File: src/rtl/hqm_list_sel_mem_rf_pg_gen.sv
// Power-gated register-file array: 1-cycle read, read-before-write, ON/ISO/OFF/WAKE sequencing.
// Optional per-entry even parity enabled by defining HQM_LIST_SEL_MEM_RF_PG_PARITY_EN.
module hqm_list_sel_mem_rf_pg_gen #(
  parameter int unsigned DEPTH    = 4,
  parameter int unsigned WIDTH    = 73,
  parameter int unsigned WAKE_CYC = 8,
  localparam int unsigned AW      = (DEPTH > 1) ? $clog2(DEPTH) : 1
) (
  input  logic             clk,
  input  logic             rst,
  input  logic             we,
  input  logic [AW-1:0]    waddr,
  input  logic [WIDTH-1:0] wdata,
  input  logic             re,
  input  logic [AW-1:0]    raddr,
  output logic [WIDTH-1:0] rdata,
  output logic             rvalid,
  output logic             mem_rdy,
  output logic             drop_err,
  input  logic             pwr_down_req,
  output logic             isol_en,
  output logic             pwr_enable_b,
  input  logic             par_inj,
  output logic             par_err
);

  typedef enum logic [1:0] {ST_ON, ST_ISO, ST_OFF, ST_WAKE} state_t;

  state_t           state_q, state_d;
  logic [7:0]       cnt_q, cnt_d;
  logic [WIDTH-1:0] mem_q [DEPTH];
  logic [WIDTH-1:0] mem_d [DEPTH];
  logic [WIDTH-1:0] rdata_q, rdata_d;
  logic             rvalid_q, rvalid_d;
  logic             drop_err_q, drop_err_d;
  logic             par_err_q, par_err_d;
  logic             mem_rdy_q, mem_rdy_d;
  logic             isol_en_q, isol_en_d;
  logic             pwr_enable_b_q, pwr_enable_b_d;

  logic             rd_acc, wr_acc, rd_in, wr_in;
  logic [WIDTH-1:0] rd_word;

`ifdef HQM_LIST_SEL_MEM_RF_PG_PARITY_EN
  logic [DEPTH-1:0] par_q, par_d;
  logic             rd_par;
`else
  logic unused_par_inj;
  assign unused_par_inj = par_inj;
`endif

  always_comb begin
    state_d    = state_q;
    cnt_d      = cnt_q;
    mem_d      = mem_q;
    rdata_d    = rdata_q;
    rvalid_d   = 1'b0;
    drop_err_d = 1'b0;
    par_err_d  = 1'b0;
    rd_word    = '0;
`ifdef HQM_LIST_SEL_MEM_RF_PG_PARITY_EN
    par_d      = par_q;
    rd_par     = 1'b0;
`endif

    rd_acc = re && (state_q == ST_ON);
    wr_acc = we && (state_q == ST_ON);
    rd_in  = 32'(raddr) < DEPTH;
    wr_in  = 32'(waddr) < DEPTH;

    // Mux by compare so a non-power-of-2 DEPTH never indexes past the array.
    for (int unsigned i = 0; i < DEPTH; i++) begin
      if (raddr == AW'(i)) begin
        rd_word = mem_q[i];
`ifdef HQM_LIST_SEL_MEM_RF_PG_PARITY_EN
        rd_par  = par_q[i];
`endif
      end
    end

    drop_err_d = (re || we) && (state_q != ST_ON);
    rvalid_d   = rd_acc;
    if (rd_acc) begin
      rdata_d = rd_in ? rd_word : '0;
`ifdef HQM_LIST_SEL_MEM_RF_PG_PARITY_EN
      par_err_d = rd_in && ((^rd_word) != rd_par);
`endif
    end

    if (wr_acc && wr_in) begin
      for (int unsigned i = 0; i < DEPTH; i++) begin
        if (waddr == AW'(i)) begin
          mem_d[i] = wdata;
`ifdef HQM_LIST_SEL_MEM_RF_PG_PARITY_EN
          par_d[i] = (^wdata) ^ par_inj;
`endif
        end
      end
    end

    case (state_q)
      ST_ON: begin
        if (pwr_down_req && !re && !we) state_d = ST_ISO;
      end
      ST_ISO: begin
        state_d = ST_OFF;
        // Array contents are lost as power drops; clear them on the way into OFF.
        for (int unsigned i = 0; i < DEPTH; i++) mem_d[i] = '0;
`ifdef HQM_LIST_SEL_MEM_RF_PG_PARITY_EN
        par_d = '0;
`endif
      end
      ST_OFF: begin
        if (!pwr_down_req) begin
          state_d = ST_WAKE;
          cnt_d   = 8'(WAKE_CYC - 1);
        end
      end
      ST_WAKE: begin
        if (cnt_q == '0) state_d = ST_ON;
        else             cnt_d   = cnt_q - 8'd1;
      end
      default: state_d = ST_ON;
    endcase

    mem_rdy_d      = (state_d == ST_ON);
    isol_en_d      = (state_d != ST_ON);
    pwr_enable_b_d = (state_d == ST_OFF);
  end

  always_ff @(posedge clk or posedge rst) begin
    if (rst) begin
      state_q        <= ST_ON;
      cnt_q          <= '0;
      rdata_q        <= '0;
      rvalid_q       <= 1'b0;
      drop_err_q     <= 1'b0;
      par_err_q      <= 1'b0;
      mem_rdy_q      <= 1'b1;
      isol_en_q      <= 1'b0;
      pwr_enable_b_q <= 1'b0;
      for (int unsigned i = 0; i < DEPTH; i++) mem_q[i] <= '0;
`ifdef HQM_LIST_SEL_MEM_RF_PG_PARITY_EN
      par_q          <= '0;
`endif
    end else begin
      state_q        <= state_d;
      cnt_q          <= cnt_d;
      rdata_q        <= rdata_d;
      rvalid_q       <= rvalid_d;
      drop_err_q     <= drop_err_d;
      par_err_q      <= par_err_d;
      mem_rdy_q      <= mem_rdy_d;
      isol_en_q      <= isol_en_d;
      pwr_enable_b_q <= pwr_enable_b_d;
      for (int unsigned i = 0; i < DEPTH; i++) mem_q[i] <= mem_d[i];
`ifdef HQM_LIST_SEL_MEM_RF_PG_PARITY_EN
      par_q          <= par_d;
`endif
    end
  end

  assign rdata        = rdata_q;
  assign rvalid       = rvalid_q;
  assign drop_err     = drop_err_q;
  assign mem_rdy      = mem_rdy_q;
  assign isol_en      = isol_en_q;
  assign pwr_enable_b = pwr_enable_b_q;
  assign par_err      = par_err_q;

endmodule

File: config.mk
export PLATFORM = asap7
export DESIGN_NAME = hqm_list_sel_mem_rf_pg_gen
export DESIGN_NICKNAME = d
export VERILOG_FILES = /design/src/rtl/hqm_list_sel_mem_rf_pg_gen.sv
export SDC_FILE = /design/constraint.sdc
export NUM_CORES = 1
export LEC_CHECK = 0
export BUFFER_PORTS_ARGS = -buffer_cell BUFx2_ASAP7_75t_R
export CORE_MARGIN = 1
export CORE_UTILIZATION = 61
export CORNER = TC
export CTS_CLUSTER_SIZE = 25
export DETAILED_ROUTE_END_ITERATION = 7
export GPL_TIMING_DRIVEN = 0
export HOLD_SLACK_MARGIN = 12.0
export PLACE_DENSITY = 0.85
export SLEW_MARGIN = 40
export SYNTH_ARGS = -nofsm -noshare
export SYNTH_HDL_FRONTEND = slang
export SYNTH_SLANG_ARGS = --single-unit
File: constraint.sdc
# times in ps, capacitances in fF
create_clock -name clk -period 1840 [get_ports clk]
set_clock_uncertainty 10 [all_clocks]
set_input_delay 92 -clock clk [delete_from_list [all_inputs] [get_ports clk]]
set_output_delay 92 -clock clk [all_outputs]
set_load 1 [all_outputs]
==> flow_metrics.tcl, run 1 <==
set metrics [dict create \
    outcome "finished clean" \
    peakVddDrop_mv 1.40 \
    wl_m2_mm 1.99 \
    drt_iter0_markers 631 \
    setup_viol 0 \
    fin_cells 2548 \
    finish.utilization 0.743 \
    drc 0 \
    required_ps 1738 \
    async_reset_ff_frac 1.00 \
    synth.ff_latch_count 380 \
    rsz0062_at_grt "false" \
    root_buffer "BUFx4" \
    insertion_delay_ps 106 \
    yosysTopAreaCellShare 0.530 \
    hold_ws_ps 21.8 \
    fmax_mhz 3250 \
    dpl.cell_count 2395 \
    p_leak_nw 223 \
    place_hpwl_mm 4.66 \
    rr_worst_depth 5 \
    io_pins 162 \
    gp_routability_congestion 0.593 \
    clockBufferDepth 3 \
    drtAntennaViolNets 0 \
    ys.flop_type "DFFASRHQNx1" \
    reg2reg_slack_ps 1548 \
    grt.total_usage 0.151 \
    max_slew.worst_pin.slew_ps 97.7 \
    wl_m4_mm 1.13 \
    grt_max_degree 39 \
    routed_wl_mm 6.71 \
    syn_area_um2 272 \
    worstReg2RegEnd "mem_q[245]" \
    hold_viol_final 0 \
    path_clk_slew_ps 16 \
    reg2reg_from "state_q[1]" \
    synthMostInstantiatedCell "DFFASRHQNx1" \
    cts_resized 0 \
    cp.arrival_ps 206 \
    syn_to_final_growth_pct 19.6 \
    fin_area_um2 325 \
    cts_hold_buffers 61 \
    finalNetCount 2449 \
    cts_buffers 45 \
    ys_warn_count 1 \
    grt_pass1_vias 18600 \
    die_area_um2 534 \
    vias 20100 \
    postCtsSetupBuffers 0 \
    period_share 0.167 \
    ys_top_cells_by_area "DFFASRHQNx1 53%, OA211x2 13%, NAND2x1 9.8%, AOI21x1 2.8%, AO221x1 2.6%" \
    holdCritPathClass "in2async" \
    grt_pass1_wl_mm 10.3 \
    final_max_slew_viol_count 0 \
    cts_tree "built" \
    relSlewSlack 0.695 \
    period_needed_ps 308 \
    wl_m3_mm 3.39 \
    path_class "reg2out" \
    num_rows 77 \
    endpoint_kind "output pin" \
    die_h_um 23.1 \
    power.density_nw_per_um2 3310 \
    cts_num_sinks 380 \
    port_buffers 157 \
    start_kind "flop" \
    dpl-instance-area_um2 308 \
    drt-wirelength-per-cell_um 2.63 \
    drive_gt1_frac 0.377 \
    drv_cap 0 \
    synth_cells 1693 \
    n_antenna_cell 0 \
    synth_top_area_cell "DFFASRHQNx1" \
    yosysUniqueCellTypes 35 \
    htree_num_levels 2 \
    syn_area_per_cell_um2 0.161 \
    ys_seq_area_frac 0.530 \
    start_util 0.621 \
    fp.dieW_um 23.1 \
    finalSetupTns_ps 0 \
    via_per_inst 7.87 \
    synth_common_cells "380 x DFFASRHQNx1, 306 x NAND2x1, 303 x OA211x2, 97 x INVx1, 93 x BUFx2" \
    path_max_fanout 2 \
    gr-total-overflow 0 \
    core_um2 438 \
    first_pass_iters 5 \
]
metrics by stage:
stage	worst slack (ps)	total power, W
6_report	1532	0.00108
3_3_place_gp	-81.2	0.000866
3_5_place_dp	1522	0.000872
2_1_floorplan	298	0.000801
5_1_grt	1521	0.00111
4_1_cts	1529	0.00107
layer usage:
| layer | GRT usage | part of all wire | up-vias |
|---|---|---|---|
| M7 | 0 | 0 | - |
| M6 | 0 | 0 | 0 |
| M5 | 0.0354 | 0.031 | 0 |
| M4 | 0.0485 | 0.17 | 210 |
| M3 | 0.313 | 0.50 | 2055 |
| M2 | 0.348 | 0.30 | 10900 |
| M1 | - | - | 6877 |
registers in the layout (all words and copies together) (netlist names):
name / cells
mem_rdy: 1
isol_en: 1
rdata: 73
pwr_enable_b: 1
drop_err: 1
mem_q: 292
cnt_q: 8
state_q: 2
rvalid: 1
power breakdown:
| part | total, W | internal [W] | leakage (nW) | switching [W] |
|---|---|---|---|---|
| sequential | 0.000481 | 0.000401 | 60.9 | 0.0000797 |
| combinational | 0.000396 | 0.000235 | 147 | 0.000161 |
| clock | 0.000200 | 0.000114 | 15.1 | 0.0000857 |
| total | 0.00108 | 0.000750 | 223 | 0.000326 |
cell families (layout without fill, tap and decap cells):
| group | count (synthesis) | count (layout) | synth area share |
|---|---|---|---|
| other cells | 2 | 381 | 0.000322 |
| flops | 380 | 380 | 0.530 |
| xor+xnor | 1 | 1 | 0.000590 |
| simple gates | 520 | 520 | 0.170 |
| compound gates | 530 | 530 | 0.232 |
| buf+inv | 260 | 582 | 0.0680 |
critical path: stages (launching register included):
cell and delay, ps:
DFFASRHQNx1 55, INVx1 22, BUFx2 25
cells in the final DEF (no fill, tap or decap), drive strengths merged, types with 48 or more instances in the layout:
cell type	Yosys	final
AND2	68	68
AND3	51	51
AO21	67	67
AO221	48	48
AOI21	66	66
BUF	160	480
DFFASRHQN	380	380
INV	100	102
NAND2	308	308
NOR2	66	66
OA211	303	303
TIEHI	1	380
area by class of cell:
cell class                      count  area, um2
Clock inverter                      2      0.190
Clock buffer                       73       11.2
Tap cell                          154       4.49
Multi-Input combinational cell   1051        109
Sequential cell                   380        144
Timing Repair Buffer              247       20.9
Tie cell                          381       16.7
Inverter                          100       4.46
Fill cell                        2047        112
Buffer                            160       14.1
worst max path at each step:
stage,start,to,slack [ps],cells past startpoint
final,rdata[71],rdata[71],1532,2
after global routing,rdata[60],rdata[60],1521,2
after floorplan,rst,mem_rdy,298,1
after detailed placement,we,mem_q[2],1522,6
after global placement,rst,mem_rdy,-81,2
after CTS,rdata[71],rdata[71],1529,2
Power figures use the tool's default switching activity.
==> run 2, diff against run 1 <==
--- a/config.mk
+++ b/config.mk
@@ -5,15 +5,16 @@
 export SDC_FILE = /design/constraint.sdc
 export NUM_CORES = 1
 export LEC_CHECK = 0
+export ABC_AREA = 1
 export BUFFER_PORTS_ARGS = -buffer_cell BUFx2_ASAP7_75t_R
 export CORE_MARGIN = 1
-export CORE_UTILIZATION = 61
+export CORE_UTILIZATION = 55
 export CORNER = TC
 export CTS_CLUSTER_SIZE = 25
 export DETAILED_ROUTE_END_ITERATION = 7
 export GPL_TIMING_DRIVEN = 0
 export HOLD_SLACK_MARGIN = 12.0
-export PLACE_DENSITY = 0.85
+export PLACE_DENSITY = 0.81
 export SLEW_MARGIN = 40
 export SYNTH_ARGS = -nofsm -noshare
 export SYNTH_HDL_FRONTEND = slang
==> constraint.sdc (replaced) <==
# times in ps, capacitances in fF
create_clock -name clk -period 260 [get_ports clk]
set_clock_uncertainty 10 [all_clocks]
set_input_delay 13 -clock clk [delete_from_list [all_inputs] [get_ports clk]]
set_output_delay 13 -clock clk [all_outputs]
set_load 1 [all_outputs]
==> run 2 against run 1 <==
Net effect:
- the run now ends with negative setup slack unresolved
- synthesized cell count rose by 7.4%
- utilization is 0.058 points lower
- die area increased by 11%
- first-iteration DRC count is 13% lower
- combinational power increased to 6.4 times the previous value
- sequential cell count is the same
- critical endpoint is now mem_q[121]
- largest cell class unchanged
- highest routed layer is now M6
==> flow_metrics.tcl, run 2 <==
set metrics [dict create \
    hold_viol_final 0 \
    reg2reg_slack_ps -37 \
    layout_setup_ws_ps -36.8 \
    hold_depth 8 \
    synth_common_cells "380 x DFFASRHQNx1, 331 x OAI21x1, 325 x OR3x1, 268 x INVx1, 117 x BUFx2" \
    finalSetupTns_ps -10269 \
    largest_register_ffs 292 \
    fin_cells 3010 \
    start_util 0.558 \
    synthMostInstantiatedCell "DFFASRHQNx1" \
    async_reset_ff_frac 1.00 \
    synth.ff_latch_count 380 \
    cts_buffers 22 \
    synth_cells 1819 \
    rr_worst_depth 7 \
    p_leak_nw 316 \
    first_pass_iters 4 \
    crit_end "mem_q[121]" \
    yosysTopAreaCellShare 0.522 \
    yosysUniqueCellTypes 27 \
    wl_m2_mm 2.24 \
    grt_max_degree 110 \
    grt_pass1_vias 20300 \
    synth_comb_area_leader "compound AO/OA/AOI/OAI gates" \
    die_h_um 24.4 \
    gp_routability_congestion 0.596 \
    gr-total-overflow 0 \
    period_share 1.14 \
    n_antenna_cell 0 \
    place_hpwl_mm 4.69 \
    finalNetCount 2913 \
    io_pins 162 \
    path_class "reg2reg" \
    post-place-ws_ps -51.9 \
    cts_num_sinks 380 \
    core_um2 495 \
    dpl.cell_count 2522 \
    startpoint "state_q[1]" \
    wl_m3_mm 4.01 \
    die_area_um2 596 \
    drt-wirelength-per-cell_um 2.56 \
    ys_top_cells_by_area "DFFASRHQNx1 52%, OAI21x1 14%, OR3x1 10%, AOI22x1 5.1%, INVx1 4.2%" \
    synthSimpleGateAreaFrac 0.129 \
    grt.total_usage 0.151 \
    fillers 2082 \
    clockBufferDepth 3 \
    ys_seq_area_frac 0.522 \
    path_clk_slew_ps 19 \
    ys.flop_type "DFFASRHQNx1" \
    wl_m4_mm 1.23 \
    relSlewSlack 0.405 \
    start_kind "flop" \
    drv_cap 0 \
    worstReg2RegEnd "mem_q[121]" \
    drtAntennaViolNets 0 \
    port_buffers 157 \
    largest_register "mem_q" \
    cp.arrival_ps 356 \
    cts_tree "built" \
    reg2reg_from "state_q[1]" \
    root_buffer "BUFx8" \
    rsz0062_at_grt "true" \
    syn_area_um2 276 \
    grt_pass1_wl_mm 11.4 \
    final_cell_mix "566 x BUFx2, 380 x DFFASRHQNx1, 380 x TIEHIx1" \
    fp.dieW_um 24.4 \
    peakVddDrop_mv 7.42 \
    required_ps 319 \
    violations "negative setup slack" \
    insertion_delay_ps 95 \
    path_max_fanout 10 \
    num_rows 82 \
    max_slew.worst_pin.slew_ps 190 \
    synth_fa_ha_area_frac 0 \
    final_max_slew_viol_count 0 \
    syn_to_final_growth_pct 33.1 \
    synth_compound_area_frac 0.263 \
    fmax_mhz 3370 \
    endpoint_kind "flop" \
    htree_num_levels 1 \
    drt_iter0_markers 551 \
    outcome "finished with violations" \
    final_common_cell "BUFx2" \
    setup_viol 371 \
    period_needed_ps 297 \
    holdCritPathClass "in2reg" \
    drive_gt1_frac 0.325 \
    syn_area_per_cell_um2 0.152 \
    drc 0 \
    synth_top_area_cell "DFFASRHQNx1" \
    ys_warn_count 1 \
    power.density_nw_per_um2 18900 \
    routed_wl_mm 7.69 \
    vias 22600 \
    synth_xor_area_frac 0.000581 \
    via_per_inst 7.52 \
]
## run 2: how the worst min path moves through the flow
stage	startpoint	endpoint	slack [ps]
finish	wdata[29]	mem_q[175]	14
detailed placement	rst	rdata[49]	33
global placement	we	drop_err	34
floorplan	we	drop_err	13
global route	wdata[42]	mem_q[115]	13
CTS	wdata[22]	mem_q[168]	12
## run 2: stage by stage
step | utilization | hold slack [ps] | power (W) | area [um2]
2_1_floorplan | - | 12.9 | 0.00456 | 294
5_1_grt | 0.743 | 13.0 | 0.00712 | 368
4_1_cts | 0.727 | 12.1 | 0.00671 | 360
6_report | 0.743 | 13.8 | 0.00694 | 368
3_3_place_gp | 0.626 | 34.2 | 0.00504 | 310
3_5_place_dp | 0.629 | 32.7 | 0.00510 | 311
## run 2: report_power, final
part           switching, W  internal (W)  total, W  leakage [nW]
Combinational       0.00132       0.00122   0.00255           244
Clock              0.000634      0.000711   0.00134          14.3
Sequential         0.000598       0.00245   0.00305          58.2
Total               0.00256       0.00439   0.00694           316
## run 2: final cells by class
cell class | instances | area (um2) | area share
Sequential cell | 380 | 144 | 0.392
Multi-Input combinational cell | 1012 | 109 | 0.297
Timing Repair Buffer | 603 | 49.8 | 0.135
Buffer | 144 | 20.2 | 0.0550
Tie cell | 381 | 16.7 | 0.0453
Inverter | 281 | 13.3 | 0.0361
Clock buffer | 32 | 8.62 | 0.0234
Tap cell | 164 | 4.78 | 0.0130
Clock inverter | 8 | 0.729 | 0.00198
Timing Repair inverter | 5 | 0.379 | 0.00103
## run 2: timing repair
action | 4_1_cts | 5_1_grt
cloned | 18 | 8
endpoints found under the hold margin | 533 | 0
hold buffers | 378 | 0
setup buffers | 22 | 21
setup endpoints to repair | 379 | 466
pin swaps | 25 | 25
## run 2: worst max-delay path, stage by stage, from the launching register on
cell         delay (ps)
DFFASRHQNx1          73
BUFx3                31
INVx4                11
NOR2x2               29
BUFx6f               33
BUFx6f               26
OR3x1                35
OAI21x1              11
## run 2: layer usage
layer | GRT usage | up-vias | share of wire
M6 | 0 | 0 | 0.00065
M3 | 0.331 | 2273 | 0.52
M5 | 0.0251 | 4 | 0.027
M4 | 0.0397 | 195 | 0.16
M7 | 0 | - | 0
M1 | - | 7766 | -
M2 | 0.342 | 12400 | 0.29
## run 2: kinds of logic after synthesis
| logic type | Yosys count |
|---|---|
| compound gates | 615 |
| other cells | 2 |
| xor+xnor | 1 |
| buf+inv | 426 |
| flops | 380 |
| simple gates | 395 |
==> run 3, diff against run 2 <==
--- a/config.mk
+++ b/config.mk
@@ -8,13 +8,13 @@
 export ABC_AREA = 1
 export BUFFER_PORTS_ARGS = -buffer_cell BUFx2_ASAP7_75t_R
 export CORE_MARGIN = 1
-export CORE_UTILIZATION = 55
+export CORE_UTILIZATION = 61
 export CORNER = TC
 export CTS_CLUSTER_SIZE = 25
 export DETAILED_ROUTE_END_ITERATION = 7
 export GPL_TIMING_DRIVEN = 0
 export HOLD_SLACK_MARGIN = 12.0
-export PLACE_DENSITY = 0.81
+export PLACE_DENSITY = 0.85
 export SLEW_MARGIN = 40
 export SYNTH_ARGS = -nofsm -noshare
 export SYNTH_HDL_FRONTEND = slang
==> constraint.sdc (replaced) <==
# times in ps, capacitances in fF
create_clock -name clk -period 320 [get_ports clk]
set_clock_uncertainty 10 [all_clocks]
set_input_delay 16 -clock clk [delete_from_list [all_inputs] [get_ports clk]]
set_output_delay 16 -clock clk [all_outputs]
set_load 1 [all_outputs]
==> run 3 against run 2 <==
Net effect:
- the run still ends with negative setup slack unresolved
- clock power shrank 13%
- clock-buffer cell count grew 41
- final cell count grew 0.20%
- sequential cell count is the same
- utilization grew 5.0 points
- die area shrank 9.1%
- routed wire length shrank 2.9%
==> flow_metrics.tcl, run 3 (synthesis results as in run 2) <==
set metrics [dict create \
    io_pins 162 \
    grt_pass1_wl_mm 11.4 \
    final_cell_mix "685 x BUFx2, 380 x DFFASRHQNx1, 380 x TIEHIx1" \
    largest_register "mem_q" \
    fin_area_um2 354 \
    cp.arrival_ps 417 \
    first_pass_iters 4 \
    fillers 1862 \
    cts_buffers 44 \
    crit_chain "BUFx2, BUFx2, BUFx2, BUFx2, BUFx2, CKINVDCx14, BUFx2, BUFx24, BUFx24" \
    p_leak_nw 273 \
    fmax_mhz 2840 \
    regArea_um2 144 \
    p_int_w 0.00345 \
    setup_viol 2 \
    switching_share 0.366 \
    vias 22600 \
    holdCritPathClass "in2reg" \
    start_kind "input port" \
    relSlewSlack 0.324 \
    hold_ws_ps 21.5 \
    drv_cap 0 \
    cts_num_sinks 380 \
    core_um2 447 \
    start_util 0.618 \
    grt_pass1_vias 20700 \
    cpMostUsedCell "BUFx2" \
    port_buffers 157 \
    endpoint_kind "asynchronous set/reset pin" \
    final_common_cell "BUFx2" \
    fin_cells 3016 \
    die_area_um2 542 \
    pwr-share-clk 0.213 \
    drt_iter0_markers 567 \
    clockBufferDepth 3 \
    pwr-share-seq 0.457 \
    period_share 1.10 \
    drc 0 \
    path_clk_slew_ps 17 \
    place_hpwl_mm 4.68 \
    rsz0062_at_grt "true" \
    crit_family "buffers and inverters" \
    drtAntennaViolNets 0 \
    root_buffer "BUFx4" \
    path_class "in2async" \
    max_slew.worst_pin.slew_ps 216 \
    drt-wirelength-per-cell_um 2.48 \
    syn_to_final_growth_pct 28.4 \
    worstPathBufferInverterCount 9 \
    path_max_fanout 101 \
    p_sw_w 0.00199 \
    final_max_slew_viol_count 0 \
    grt_max_degree 102 \
    die_h_um 23.3 \
    layout_setup_ws_ps -31.6 \
    peakVddDrop_mv 7.38 \
    pwr-share-comb 0.331 \
    via_per_inst 7.51 \
    violations "negative setup slack" \
    insertion_delay_ps 106 \
    slowest_stage "BUFx24" \
    htree_num_levels 2 \
    dpl-instance-area_um2 311 \
    required_ps 385 \
    power.density_nw_per_um2 15400 \
    dpl.cell_count 2515 \
    outcome "finished with violations" \
    post-place-ws_ps -4.87 \
    gr-total-overflow 0 \
    routed_wl_mm 7.47 \
    cts_tree "built" \
    multi_input_area_um2 109 \
    drive_gt1_frac 0.326 \
    fp.dieW_um 23.3 \
    finalNetCount 2916 \
    critPathMaxStageDelay_ps 59 \
    largest_register_ffs 292 \
    hold_viol_final 0 \
    num_rows 78 \
    gp_routability_congestion 0.597 \
    n_antenna_cell 0 \
    period_needed_ps 352 \
    grt.total_usage 0.166 \
]
==> run 3: changes by cell type in the layout (fill, tap and decap cells not counted), moves of 3 or more <==
cell / before / now
INVx5: 4 / 0
AND3x1: 1 / 4
BUFx4f: 24 / 6
BUFx8: 5 / 51
BUFx12f: 40 / 0
BUFx6f: 52 / 5
INVx4: 6 / 1
AND3x4: 3 / 0
BUFx3: 55 / 42
INVx1: 263 / 267
BUFx16f: 21 / 0
BUFx4: 2 / 7
BUFx2: 566 / 685
INVx3: 8 / 2
==> run 3: worst register-to-register path: cells and delay by family, from the launching register on <==
family / cells / stage delay (ps)
buf+inv: 5 / 117
simple gates: 3 / 85
compound gates: 1 / 12
flops: 1 / 79
==> run 3: layout make-up <==
type	count	area share
Buffer	145	0.0334
Clock buffer	73	0.0320
Inverter	281	0.0364
Multi-Input combinational cell	1011	0.306
Sequential cell	380	0.407
Tap cell	156	0.0128
Tie cell	381	0.0470
Timing Repair Buffer	589	0.126
==> run 3: final timing paths <==
path	start	to	slack [ps]	cells past startpoint
setup / recovery	rst	mem_rdy	-32	9
hold / removal	wdata[34]	mem_q[107]	21	9
setup reg to reg	state_q[1]	mem_q[18]	-1	9
hold reg to reg	mem_q[255]	mem_q[255]	45	1
max in group clk	state_q[1]	mem_q[18]	-1	9
min in group asynchronous	rst	rdata[52]	23	7
==> run 3: stage by stage <==
step                      utilization  power [W]  setup TNS (ps)
after floorplan                     -    0.00370               0
after global placement          0.691    0.00409           -2017
after detailed placement        0.695    0.00414           -9.54
after CTS                       0.790    0.00537               0
after global routing            0.793    0.00559           -92.2
final                           0.793    0.00544           -32.8
==> run 3: power by group through the flow <==
stage               clock network [W]  registers [W]  logic (W)
detailed placement                  0        0.00250    0.00164
finish                        0.00116        0.00249    0.00180
global route                  0.00120        0.00251    0.00188
CTS                           0.00115        0.00247    0.00175
global placement                    0        0.00249    0.00160
floorplan                           0        0.00243    0.00127
==> run 3: what timing repair did <==
action | CTS | global route
setup buffers | 3 | 5
hold buffers | 419 | 1
endpoints found under the setup margin | 5 | 321
pin swaps | 0 | 1
gates resized for setup | 0 | 43
hold endpoints to repair | 606 | 2
==> run 3: layer usage <==
| layer | vias to the layer above | track usage | routed length [um] |
|---|---|---|---|
| M6 | 2 | 0 | 4 |
| M5 | 8 | 0.0384 | 247 |
| M7 | - | 0.00115 | 5 |
| M4 | 246 | 0.0435 | 1210 |
| M2 | 12200 | 0.373 | 2090 |
| M1 | 7782 | - | - |
| M3 | 2362 | 0.360 | 3910 |
